$ cat config.mk
export PLATFORM = asap7
export DESIGN_NAME = flag_drain
export DESIGN_NICKNAME = d
export VERILOG_FILES = /design/src/rtl/hpu_pkg.sv /design/src/rtl/flag_drain.sv
export SDC_FILE = /design/constraint.sdc
export NUM_CORES = 1
export LEC_CHECK = 0
export ABC_CLOCK_PERIOD_IN_PS = 500
export BUFFER_PORTS_ARGS = -buffer_cell BUFx3_ASAP7_75t_R
export CORE_AREA = 1.5 1.5 9.2 9.4
export CORNER = WC
export CTS_CLUSTER_SIZE = 20
export DETAILED_ROUTE_END_ITERATION = 7
export DIE_AREA = 0 0 10.7 10.9
export PLACE_DENSITY = 0.56
export SLEW_MARGIN = 20
export SYNTH_ARGS = -nofsm -noshare
export SYNTH_HDL_FRONTEND = slang
export SYNTH_SLANG_ARGS = --single-unit
export TNS_END_PERCENT = 1
$ cat constraint.sdc
# times in ps, capacitances in fF
create_clock -name clk_i -period 500 [get_ports clk_i]
set_input_delay 50 -clock clk_i [delete_from_list [all_inputs] [get_ports clk_i]]
set_output_delay 50 -clock clk_i [all_outputs]
set_load 5 [all_outputs]
$ cat src/rtl/hpu_pkg.sv
// Shared types for the flag drain block.
// Latency: n/a (types only).
// Backpressure: n/a (types only).
package hpu_pkg;

  // Drain pass sequencer states.
  typedef enum logic [2:0] {
    ST_IDLE = 3'd0,
    ST_SCAN = 3'd1,
    ST_REQ  = 3'd2,
    ST_CLR  = 3'd3,
    ST_DONE = 3'd4
  } drain_state_t;

endpackage : hpu_pkg

$ cat src/rtl/flag_drain.sv
// Walks an external per-index flag register once per pass, raising a request for
// every set flag and clearing it after the consumer accepts.
// Latency: 1 cycle per unset index, request+2 cycles per set index; done_o DWTH+1
// cycles after start_i on an empty register.
// Backpressure: req_valid_o/req_idx_o hold in REQ until req_ready_i; abort_i wins.
//
// Ports:
//   clk_i, rst_i          clock, asynchronous active-high reset
//   start_i, abort_i      begin a pass (ignored while busy) / terminate a pass
//   raddr_o, rdata_i      combinational read port of the flag register
//   clr_en_o, clr_addr_o  one-cycle clear strobe to the flag register
//   req_valid_o, req_idx_o, req_ready_i   drain request handshake
//   busy_o, done_o, count_o               pass status
module flag_drain #(
  parameter int DWTH = 8,
  parameter int AWTH = 3
) (
  input  logic            clk_i,
  input  logic            rst_i,
  input  logic            start_i,
  input  logic            abort_i,
  output logic [AWTH-1:0] raddr_o,
  input  logic            rdata_i,
  output logic            clr_en_o,
  output logic [AWTH-1:0] clr_addr_o,
  output logic            req_valid_o,
  output logic [AWTH-1:0] req_idx_o,
  input  logic            req_ready_i,
  output logic            busy_o,
  output logic            done_o,
  output logic [AWTH:0]   count_o
);
  import hpu_pkg::*;

  localparam logic [AWTH-1:0] LAST_IDX = AWTH'(DWTH - 1);

  drain_state_t    r_state;
  logic [AWTH-1:0] r_ptr;
  logic [AWTH-1:0] r_idx;
  logic [AWTH:0]   r_count;

  drain_state_t    w_state_nxt;
  logic [AWTH-1:0] w_ptr_nxt;
  logic [AWTH-1:0] w_idx_nxt;
  logic [AWTH:0]   w_count_nxt;

  always_ff @(posedge clk_i or posedge rst_i) begin
    if (rst_i) begin
      r_state <= ST_IDLE;
      r_ptr   <= '0;
      r_idx   <= '0;
      r_count <= '0;
    end else begin
      r_state <= w_state_nxt;
      r_ptr   <= w_ptr_nxt;
      r_idx   <= w_idx_nxt;
      r_count <= w_count_nxt;
    end
  end

  // All outputs decode from registered state, so reset drops them immediately.
  always_comb begin
    w_state_nxt = r_state;
    w_ptr_nxt   = r_ptr;
    w_idx_nxt   = r_idx;
    w_count_nxt = r_count;
    raddr_o     = '0;
    clr_en_o    = 1'b0;
    clr_addr_o  = '0;
    req_valid_o = 1'b0;
    req_idx_o   = '0;
    busy_o      = 1'b0;
    done_o      = 1'b0;

    unique case (r_state)
      ST_IDLE: begin
        if (start_i) begin
          w_ptr_nxt   = '0;
          w_count_nxt = '0;
          w_state_nxt = ST_SCAN;
        end
      end

      ST_SCAN: begin
        busy_o  = 1'b1;
        raddr_o = r_ptr;
        if (abort_i) begin
          w_state_nxt = ST_IDLE;
        end else if (rdata_i) begin
          w_idx_nxt   = r_ptr;
          w_state_nxt = ST_REQ;
        end else if (r_ptr == LAST_IDX) begin
          w_state_nxt = ST_DONE;
        end else begin
          w_ptr_nxt = r_ptr + AWTH'(1);
        end
      end

      ST_REQ: begin
        busy_o      = 1'b1;
        req_valid_o = 1'b1;
        req_idx_o   = r_idx;
        // Abort beats a same-cycle accept; that request is not counted.
        if (abort_i) begin
          w_state_nxt = ST_IDLE;
        end else if (req_ready_i) begin
          w_count_nxt = r_count + (AWTH+1)'(1);
          w_state_nxt = ST_CLR;
        end
      end

      ST_CLR: begin
        busy_o     = 1'b1;
        clr_en_o   = 1'b1;
        clr_addr_o = r_idx;
        // Resume past idx so a same-cycle re-set of idx is left for the next pass.
        if (abort_i) begin
          w_state_nxt = ST_IDLE;
        end else if (r_idx == LAST_IDX) begin
          w_state_nxt = ST_DONE;
        end else begin
          w_ptr_nxt   = r_idx + AWTH'(1);
          w_state_nxt = ST_SCAN;
        end
      end

      ST_DONE: begin
        done_o      = 1'b1;
        w_state_nxt = ST_IDLE;
      end

      default: begin
        w_state_nxt = ST_IDLE;
      end
    endcase
  end

  assign count_o = r_count;

endmodule : flag_drain

* Word level (Yosys, flattened, before mapping) *
Cells that the tools add are included.

word-level totals
  register bits after elaboration = 13
  bits of input ports = 6
  output and inout port bits = 17

cells by class
  add/sub/neg operators = 3
  eq/ne operators = 16
  mux-type cells = 27
  bitwise operators = 1
  reductions and logical operators = 8

operators by type and width
  operator                                              number
  two-way mux 3 bit                                     17
  inequality test 2 bit (second input constant)         8
  two-way mux 4 bit                                     3
  one-hot mux 3 bit (4 select lines)                    1
  equality test 3 bit (second input constant)           3
  one-hot mux 3 bit (3 select lines)                    1
  one-hot mux 4 bit (2 select lines)                    1
  AND reduction 7 bit                                   1
  adder 3 x 1 -> 3 bit (second input constant)          2
  equality test 3 x 2 -> 1 bit (second input constant)  2
  AND reduction 3 bit                                   2
  adder 4 x 1 -> 4 bit (second input constant)          1
  two-way mux 1 bit                                     4
  inequality test 4 bit (second input constant)         1
  AND reduction 4 bit                                   1
  equality test 3 x 1 -> 1 bit (second input constant)  1
  logical NOT 3 bit                                     1
  inequality test 3 bit (second input constant)         1
  nonzero test 3 bit                                    1
  OR reduction 3 bit                                    1
  nonzero test 2 bit                                    1
  NOT 1 bit                                             1

* Logic depth before layout (Yosys ltp) *
Gate-level depths: netlist (run 1).

  word-level depth = 5
  gate-level depth with buffers = 8

* Least setup slack after synthesis (run 1) *
OpenSTA, ideal clock, no wires.

  kind = flip-flop to flip-flop
  start point = reg r_state[1]
  end point = reg r_count[1], in the netlist count_o[1]
  setup time = 33.3 ps
  arrival = 395.2 ps
  required time = 466.7 ps
  setup slack = 71.5 ps
  cell stages (with the launch flop) = 7
  path buffers = 2
  clock period less this slack = 428.5 ps
  cell sequence = DFFASRHQNx1 -> BUFx2 -> OR2x2 -> INVx1 -> AO21x1 -> AO32x1 -> BUFx2

between the ends
  word-level cells in the longest chain between the ends = 3
  elaborated cells between the ends (all ways) = 8
  those cells by class = eq/ne (4); mux (1); reduce/logical (3)

RTL lines
  element                                                                              line              source
  start, declared                                                                      flag_drain.sv:37  drain_state_t r_state;
  start signal, assigned                                                               flag_drain.sv:54  r_state <= w_state_nxt;
  equality test 3 x 2 -> 1 bit / logical NOT 3 bit (equally long branches)             flag_drain.sv:75  unique case (r_state)
  inequality test 2 bit (no source line) / nonzero test 2 bit (equally long branches)  -
  AND reduction 4 bit (no source line)                                                 -
  end signal, assigned                                                                 flag_drain.sv:57  r_count <= w_count_nxt;
  end, declared                                                                        flag_drain.sv:40  logic [AWTH:0] r_count;

Parallel ways exist; a longest one is shown, timed or not.
A chain may end at the register's enable or synchronous reset.

* Final worst setup path (run 1) *
  start point = reg r_state[0]
  end point = out clr_addr_o[2]

between the ends
  word-level cells in the longest chain between the ends = 2

RTL lines
  element                       line              source
  equality test 3 x 2 -> 1 bit  flag_drain.sv:75
  two-way mux 3 bit             flag_drain.sv:75
  end, declared                 flag_drain.sv:25  output logic [AWTH-1:0] clr_addr_o,

Every way passes these cells.

==> results of run 1 <==
worst paths after layout:
check,end,slack (ps),depth (start not counted)
max,clr_addr_o[2],36,5
min,r_idx[0]$_DFFE_PP0P_,25,2
max reg2reg,r_ptr[2]$_DFFE_PP0P_,65,5
min reg2reg,count_o[3]$_DFFE_PP0P_,81,1
max in group asynchronous,count_o[2]$_DFFE_PP0P_,433,2
min in group clk_i,r_state[2]$_DFFE_PP0P_,27,3
final cells by class:
cell class | count | area [um2]
flip-flops and latches | 13 | 4.93
inverters | 18 | 0.816
tie cells | 13 | 0.569
clock buffers | 4 | 0.292
fillers | 277 | 38.6
repair buffers | 29 | 2.45
well taps | 56 | 1.63
multi-input cells | 85 | 8.72
through the flow:
| stage | power (uW) | std cells |
|---|---|---|
| CTS | 166 | 216 |
| global placement | 152 | 212 |
| global route | 174 | 218 |
| detailed placement | 151 | 212 |
| floorplan | 135 | 137 |
| finish | 166 | 218 |
repair_timing:
item / CTS / global route
gates resized for setup: 0 / 0
setup endpoints to repair: 0 / 4
hold buffers: 0 / 1
endpoints found under the hold margin: 0 / 1
setup buffers: 0 / 1
power groups by stage:
stage          logic (uW)  registers (uW)  clock network, uW
6_report              110            41.5               14.4
5_1_grt               116            42.1               15.9
4_1_cts               108            43.3               14.8
3_5_place_dp          108            43.9                  0
3_3_place_gp          108            43.8                  0
2_1_floorplan        96.0            39.3                  0
routing by layer:
layer	track usage, %	vias to the layer above	part of all wire [%]
M1	-	493	-
M2	8.72	661	44
M3	5.87	60	44
M4	1.02	13	7.9
M5	1.85	0	4.4
M6	0	0	0
M7	0	-	0
worst register-to-register path, delay by kind of cell (launching register included):
family	cells	stage delay, ps
AOI/OAI and AO/OA	3	152
DFF	1	149
buffers and inverters	1	65
and+or+nand+nor	1	65
cells in the final DEF (no fill, tap or decap), types with 5 or more instances in the layout:
cell type                 n
OA21x2_ASAP7_75t_R       13
NOR2x1_ASAP7_75t_R       10
NAND2x1_ASAP7_75t_R       5
TIEHIx1_ASAP7_75t_R      13
AND3x1_ASAP7_75t_R        6
OR3x1_ASAP7_75t_R         6
AND2x2_ASAP7_75t_R       10
DFFASRHQNx1_ASAP7_75t_R  13
BUFx3_ASAP7_75t_R        23
INVx1_ASAP7_75t_R        16
AO21x1_ASAP7_75t_R        9
BUFx2_ASAP7_75t_R        10
registers in the layout (all words and copies together), names as in the netlist:
signal and cells:
count_o 4, r_idx 3, r_ptr 3, r_state 3
cells by family after synthesis:
family                 synth area share [%]
AO/OA/AOI/OAI                          32.2
buffers and inverters                  10.1
flip-flops                             32.3
other                                 0.287
AND/OR/NAND/NOR                        25.1
==> reports/results.md, run 1 <==
| Group | Result | Value |
| --- | --- | --- |
| power and ir drop | Sw Share | 45.6% |
| timing | Max Clk Rate | 2.16 GHz |
| cts | Library cell used as clock root buffer | BUFx2_ASAP7_75t_R |
| route | Detailed router's first-iteration violation count | 12 |
| yosys | Top cells by count, synth | INVx1_ASAP7_75t_R (16), DFFASRHQNx1_ASAP7_75t_R (13), OA21x2_ASAP7_75t_R (13), AND2x2_ASAP7_75t_R (10), NOR2x1_ASAP7_75t_R (10) |
| route | Initial DRT Pass Iterations | 3 |
| timing | Ratio of final minimum period to clock period | 92.8% |
| route | Wire length on M2 | 148 um |
| yosys | Most instantiated flip-flop cell in the synthesis netlist | DFFASRHQNx1_ASAP7_75t_R |
| setup path | Crit path from | r_state[0]$_DFFE_PP0P_ |
| final layout | Area grow syn2layout | 27.4% |
| route | M3 Routed Length | 148 um |
| floorplan | Initial core utilization | 26.3% |
| timing | RSZ-0062 raised after global routing | false |
| yosys | Top-area cell type share of the netlist area | 32.3% |
| setup path | Type of element capturing the critical path | output port |
| yosys | Most frequent cell after synthesis | INVx1_ASAP7_75t_R |
| placed design | Place WS | 71.4 ps |
| timing | Tightest slew margin relative to the limit | 41.9% |
| route | Antenna violation net count after detailed routing | 0 |
| cts | Sink count of the clock tree | 13 |
| floorplan | Std-Cell Rows | 28 |
| flow run | Max Cap Viol | 0 |
| route | Vias post-DR | 1227 |
| setup path | Crit path arrival time | 414 ps |
| setup path | Nature of the critical path startpoint | register |
| floorplan | Core footprint | 58.0 um2 |
| timing | Hold WS | 24.6 ps |
| power and ir drop | Cell-internal power | 90.3 uW |
| timing | Post-route minimum period | 464 ps |
| timing | Max-slew violation count | 0 |
| timing | Number of failing hold endpoints at the final stage | 0 |
| timing | Transition at the pin with the smallest max-transition slack | 186 ps |
| yosys | Yosys Warn Count | 1 |
| cts | Maximum level of the CTS H-tree | 1 |
| global routing | Vias in the first global route | 1049 |
| setup path | Max incr delay on CP | 123 ps |
| cts | Total CTS buffers | 3 |
| floorplan | DIE AREA | 117 um2 |
| power and ir drop | P_leak | 0.218 uW |
| setup path | Worst R2R Start | r_state[1]$_DFFE_PP0P_ |
| final layout | Utilization of the core after routing | 33.5% |
| final layout | Ant. Diodes | 0 |
| setup path | Crit-path leading delay family | buffers and inverters |
| yosys | Synthesized flop and latch total | 13 |
| power and ir drop | Power share of the sequential group | 24.9% |
| cts | TritonCTS clock tree | done |
| final layout | Net total in the final layout | 169 |
| global routing | Overflow left after global routing | 0 |
| cts | Skew-Pair Late Insertion Delay | 62 ps |
| timing | Post-route worst setup slack | 36.1 ps |
| final layout | Share of layout cells above drive strength 1 | 41.4% |
| yosys | Cells after Synth | 125 |
| floorplan | Die width | 10.7 um |
| yosys | Synth cell types | 26 |
| placed design | Quantity of I/O buffers inserted on ports | 22 |
| yosys | Share of flip-flops with an asynchronous set or reset after synthesis | 100% |
| final layout | Finished Cell Area | 19.4 um2 |
| cts | Clock Pin Slew Worst Setup and Hold Paths | 38 ps |
| setup path | WP data required | 450 ps |
| power and ir drop | Power per unit of standard cell area | 8570 nW/um2 |
| yosys | Top cells by area, synth | DFFASRHQNx1_ASAP7_75t_R (32%), OA21x2_ASAP7_75t_R (8.7%), AND2x2_ASAP7_75t_R (5.7%) |
| yosys | Cell type with the highest aggregate area in the netlist | DFFASRHQNx1_ASAP7_75t_R |
| cts | Clock buffer depth | 2 |
| route | Detail-routed via count per cell | 5.63 |
| setup path | CP max stage cell | DFFASRHQNx1_ASAP7_75t_R |
| run status | Status | complete, no violations |
| power and ir drop | Comb power frac | 66.4% |
| route | Total length of routed wires | 340 um |
| power and ir drop | VDD IR max | 1.39 mV |
| placed design | Final HPWL DP | 269 um |
| power and ir drop | Switching Power | 75.8 uW |
| global routing | Wire length of the first global-routing pass | 527 um |
| yosys | Register area share after synthesis | 32.3% |
| route | Remaining routing DRC violations | 0 |
| timing | Post-Route Skew | 4.01 ps |
| route | Post-detailed-route wirelength per cell | 1.56 um |
| global routing | Largest net degree at the start of global routing | 14 |
| timing | Total of endpoints with negative setup slack in the final report | 0 |
| setup path | Number of buffers and inverters on the critical path | 3 |
| floorplan | Die H | 10.9 um |
| setup path | Type of the setup path with the least slack | reg -> out |
| floorplan | I/O pin total | 23 |
| placed design | Placement Cell Area | 19.0 um2 |
| setup path | Critical path, cell by cell | BUFx3 -> OR3x1 -> INVx2 -> AND2x2 -> BUFx3 |
| yosys | Mean area per synthesized cell | 0.122 um2 |
| placed design | RD Place Congestion | 0.494 |
| route | Wire length on M4 | 27 um |
| hold path | HP Class | in -> async |
| yosys | Post-synthesis instance area | 15.2 um2 |
| setup path | Worst-path maximum fanout | 8 |
| setup path | Most prevalent standard cell on the critical path | BUFx3_ASAP7_75t_R |
| global routing | Total global routing track utilization | 3.54% |
| power and ir drop | Clock share of power | 8.7% |
| timing | Sum Neg Setup Slack | 0 ps |
Note: power is estimated with default switching activity, not from simulation.
==> run 2: changes to the inputs <==
- CORE_AREA: 1.5 1.5 9.2 9.4 -> 1.5 1.5 7.5 7.7
- DIE_AREA: 0 0 10.7 10.9 -> 0 0 9 9.2
- PLACE_DENSITY: 0.56 -> 0.77
==> run 2 against run 1 <==
Sequential power decreased by 1%. Critical path depth decreased by 1. Via count increased by 4.0%. Core utilization increased by 20 points. Critical path type unchanged. Largest power group unchanged.
==> reports/results.md, run 2 (synthesis gave the netlist of run 1 again) <==
| Group | Result | Value | Change |
| --- | --- | --- | --- |
| global routing | Overflow left after global routing | 0 | unchanged |
| flow run | Max Cap Viol | 0 | unchanged |
| final layout | Area of all sequential standard cells | 4.93 um2 | unchanged |
| floorplan | Die width | 9 um | -16% |
| run status | Status | complete, no violations |  |
| cts | Library cell used as clock root buffer | BUFx2_ASAP7_75t_R |  |
| timing | RSZ-0062 raised after global routing | false |  |
| setup path | CP max stage cell | DFFASRHQNx1_ASAP7_75t_R |  |
| final layout | Net total in the final layout | 168 | -0.59% |
| route | M3 Routed Length | 170 um | +15% |
| cts | Sink count of the clock tree | 13 | unchanged |
| route | Wire length on M2 | 121 um | -18% |
| setup path | Worst-path maximum fanout | 11 | +3 |
| final layout | Highest-count cells in the layout ignoring fill and taps | BUFx3_ASAP7_75t_R (22), INVx1_ASAP7_75t_R (16), OA21x2_ASAP7_75t_R (13), DFFASRHQNx1_ASAP7_75t_R (13), TIEHIx1_ASAP7_75t_R (13) |  |
| setup path | Nature of the critical path startpoint | register |  |
| final layout | Share of layout cells above drive strength 1 | 41.0% | -0.36 points |
| cts | Total CTS buffers | 3 | unchanged |
| route | Total length of routed wires | 337 um | -0.88% |
| floorplan | DIE AREA | 82.8 um2 | -29% |
| timing | Ratio of final minimum period to clock period | 97.4% | +4.6 points |
| setup path | Crit-path leading delay family | flip-flops |  |
| route | Antenna violation net count after detailed routing | 0 | unchanged |
| setup path | Number of buffers and inverters on the critical path | 2 | -1 |
| floorplan | Initial core utilization | 43.2% | +17 points |
| placed design | Quantity of I/O buffers inserted on ports | 22 | unchanged |
| timing | Transition at the pin with the smallest max-transition slack | 180 ps | -6.09 ps |
| floorplan | Core footprint | 35.3 um2 | -39% |
| placed design | Cell count after placement | 199 | -6.1% |
| global routing | Largest net degree at the start of global routing | 14 | unchanged |
| timing | Post-route minimum period | 487 ps | +23.0 ps |
| timing | Total of endpoints with negative setup slack in the final report | 0 | unchanged |
| cts | Clock Pin Slew Worst Setup and Hold Paths | 40 ps | about the same |
| route | Vias post-DR | 1276 | +4.0% |
| floorplan | Die H | 9.20 um | -16% |
| timing | Hold WS | 3.16 ps | -21.5 ps |
| route | Remaining routing DRC violations | 0 | unchanged |
| route | Topmost layer with routed signal wires | M5 |  |
| timing | Tightest slew margin relative to the limit | 43.8% | +1.9 points |
| final layout | Count of non-filler cells in the finished layout | 205 | -6.0% |
| final layout | Ant. Diodes | 0 | unchanged |
| route | Detailed router's first-iteration violation count | 29 | +17 |
| final layout | Largest register FFs | 4 | unchanged |
| cts | TritonCTS clock tree | done |  |
| placed design | Final HPWL DP | 269 um | about the same |
| floorplan | Std-Cell Rows | 22 | -21% |
| setup path | Type of the setup path with the least slack | reg -> out |  |
| setup path | WP data required | 450 ps | about the same |
| setup path | Critical path, cell by cell | BUFx2 -> AND3x1 -> AND2x2 -> BUFx3 |  |
| timing | Sum Neg Setup Slack | 0 ps | unchanged |
| global routing | Vias in the first global route | 1237 | +18% |
| final layout | Utilization of the core after routing | 54.0% | +20 points |
| timing | Post-Route Skew | 3.99 ps | -0.0215 ps |
| global routing | Wire length of the first global-routing pass | 551 um | +4.6% |
| global routing | Total global routing track utilization | 5.03% | +1.5 points |
| power and ir drop | P_leak | 0.218 uW | about the same |
| timing | Max-slew violation count | 0 | unchanged |
| route | Wire length on M4 | 35 um | +30% |
| power and ir drop | VDD IR max | 1.95 mV | +41% |
| hold path | HP Class | in -> reg |  |
| setup path | Crit path arrival time | 437 ps | +23 ps |
| route | Post-detailed-route wirelength per cell | 1.64 um | +5.4% |
| final layout | Filler instances | 207 | -25% |
| setup path | Type of element capturing the critical path | output port |  |
| cts | Clock buffer depth | 2 | unchanged |
| final layout | Area grow syn2layout | 25.0% |  |
| cts | Maximum level of the CTS H-tree | 1 | unchanged |
| cts | Skew-Pair Late Insertion Delay | 62 ps | about the same |
| setup path | Max incr delay on CP | 142 ps | +19 ps |
| route | Initial DRT Pass Iterations | 3 | unchanged |
| power and ir drop | Power per unit of standard cell area | 8870 nW/um2 | +3.5% |
| final layout | Multi-input gate area in the final layout | 8.72 um2 | unchanged |
| timing | Number of failing hold endpoints at the final stage | 0 | unchanged |
| timing | Max Clk Rate | 2.05 GHz | -4.7% |
| floorplan | I/O pin total | 23 | unchanged |
| route | Detail-routed via count per cell | 6.22 | +11% |
| final layout | Most frequent standard cell in the layout excluding fill and tap cells | BUFx3_ASAP7_75t_R |  |
| cts | Count of instances resized after the clock tree is built | 0 | unchanged |
| placed design | RD Place Congestion | 0.467 | -5.5% |
## run 2: worst paths after layout
kind / from / cells after the start / slack [ps] / to
setup / recovery: r_state[1]$_DFFE_PP0P_ / 4 / 13 / raddr_o[1]
hold / removal: abort_i / 2 / 3 / r_state[2]$_DFFE_PP0P_
setup reg to reg: r_state[1]$_DFFE_PP0P_ / 5 / 66 / r_ptr[2]$_DFFE_PP0P_
hold reg to reg: count_o[3]$_DFFE_PP0P_ / 1 / 82 / count_o[3]$_DFFE_PP0P_
max in group asynchronous: rst_i / 2 / 437 / r_ptr[1]$_DFFE_PP0P_
min in group asynchronous: rst_i / 2 / 23 / count_o[3]$_DFFE_PP0P_
## run 2: worst register-to-register path: stages, from the launching register on
cell and delay (ps):
DFFASRHQNx1_ASAP7_75t_R 146, BUFx2_ASAP7_75t_R 66, OR5x1_ASAP7_75t_R 65, OA211x2_ASAP7_75t_R 56, OA211x2_ASAP7_75t_R 49, AO221x1_ASAP7_75t_R 47
## run 2: per-layer routing
layer | vias to the layer above | global-route usage (%)
M1 | 491 | -
M2 | 685 | 10.6
M3 | 86 | 10.7
M4 | 14 | 1.52
M5 | 0 | 1.55
M6 | 0 | 0
M7 | - | 0
## run 2: timing repair
| action | in CTS | in global routing |
|---|---|---|
| setup buffers | 0 | 2 |
| hold endpoints to repair | 0 | 0 |
| setup endpoints to repair | 0 | 4 |
| hold buffers | 0 | 0 |
## run 2: final cells by class
type | count | area share, %
tie | 13 | 2.99
clock buffer | 4 | 1.53
multi-input combinational | 85 | 45.8
timing repair buffer | 28 | 12.8
tap | 44 | 6.74
inverter | 18 | 4.29
sequential | 13 | 25.9
## run 2: report_power, final
part           switching (uW)  total [uW]  leakage (uW)  internal, uW
logic                    60.4         113         0.187          52.9
clock network            8.26        14.6       0.00377          6.32
registers                8.34        40.9        0.0280          32.5
total                    77.0         169         0.218          91.7
## run 2: through the flow
stage	total power [uW]	setup WS (ps)	instance area, um2
floorplan	135	71.5	15.8
global placement	150	78.5	18.5
detailed placement	151	73.3	18.5
CTS	165	6.56	18.8
global route	175	1.07	19.0
finish	169	13.2	19.0
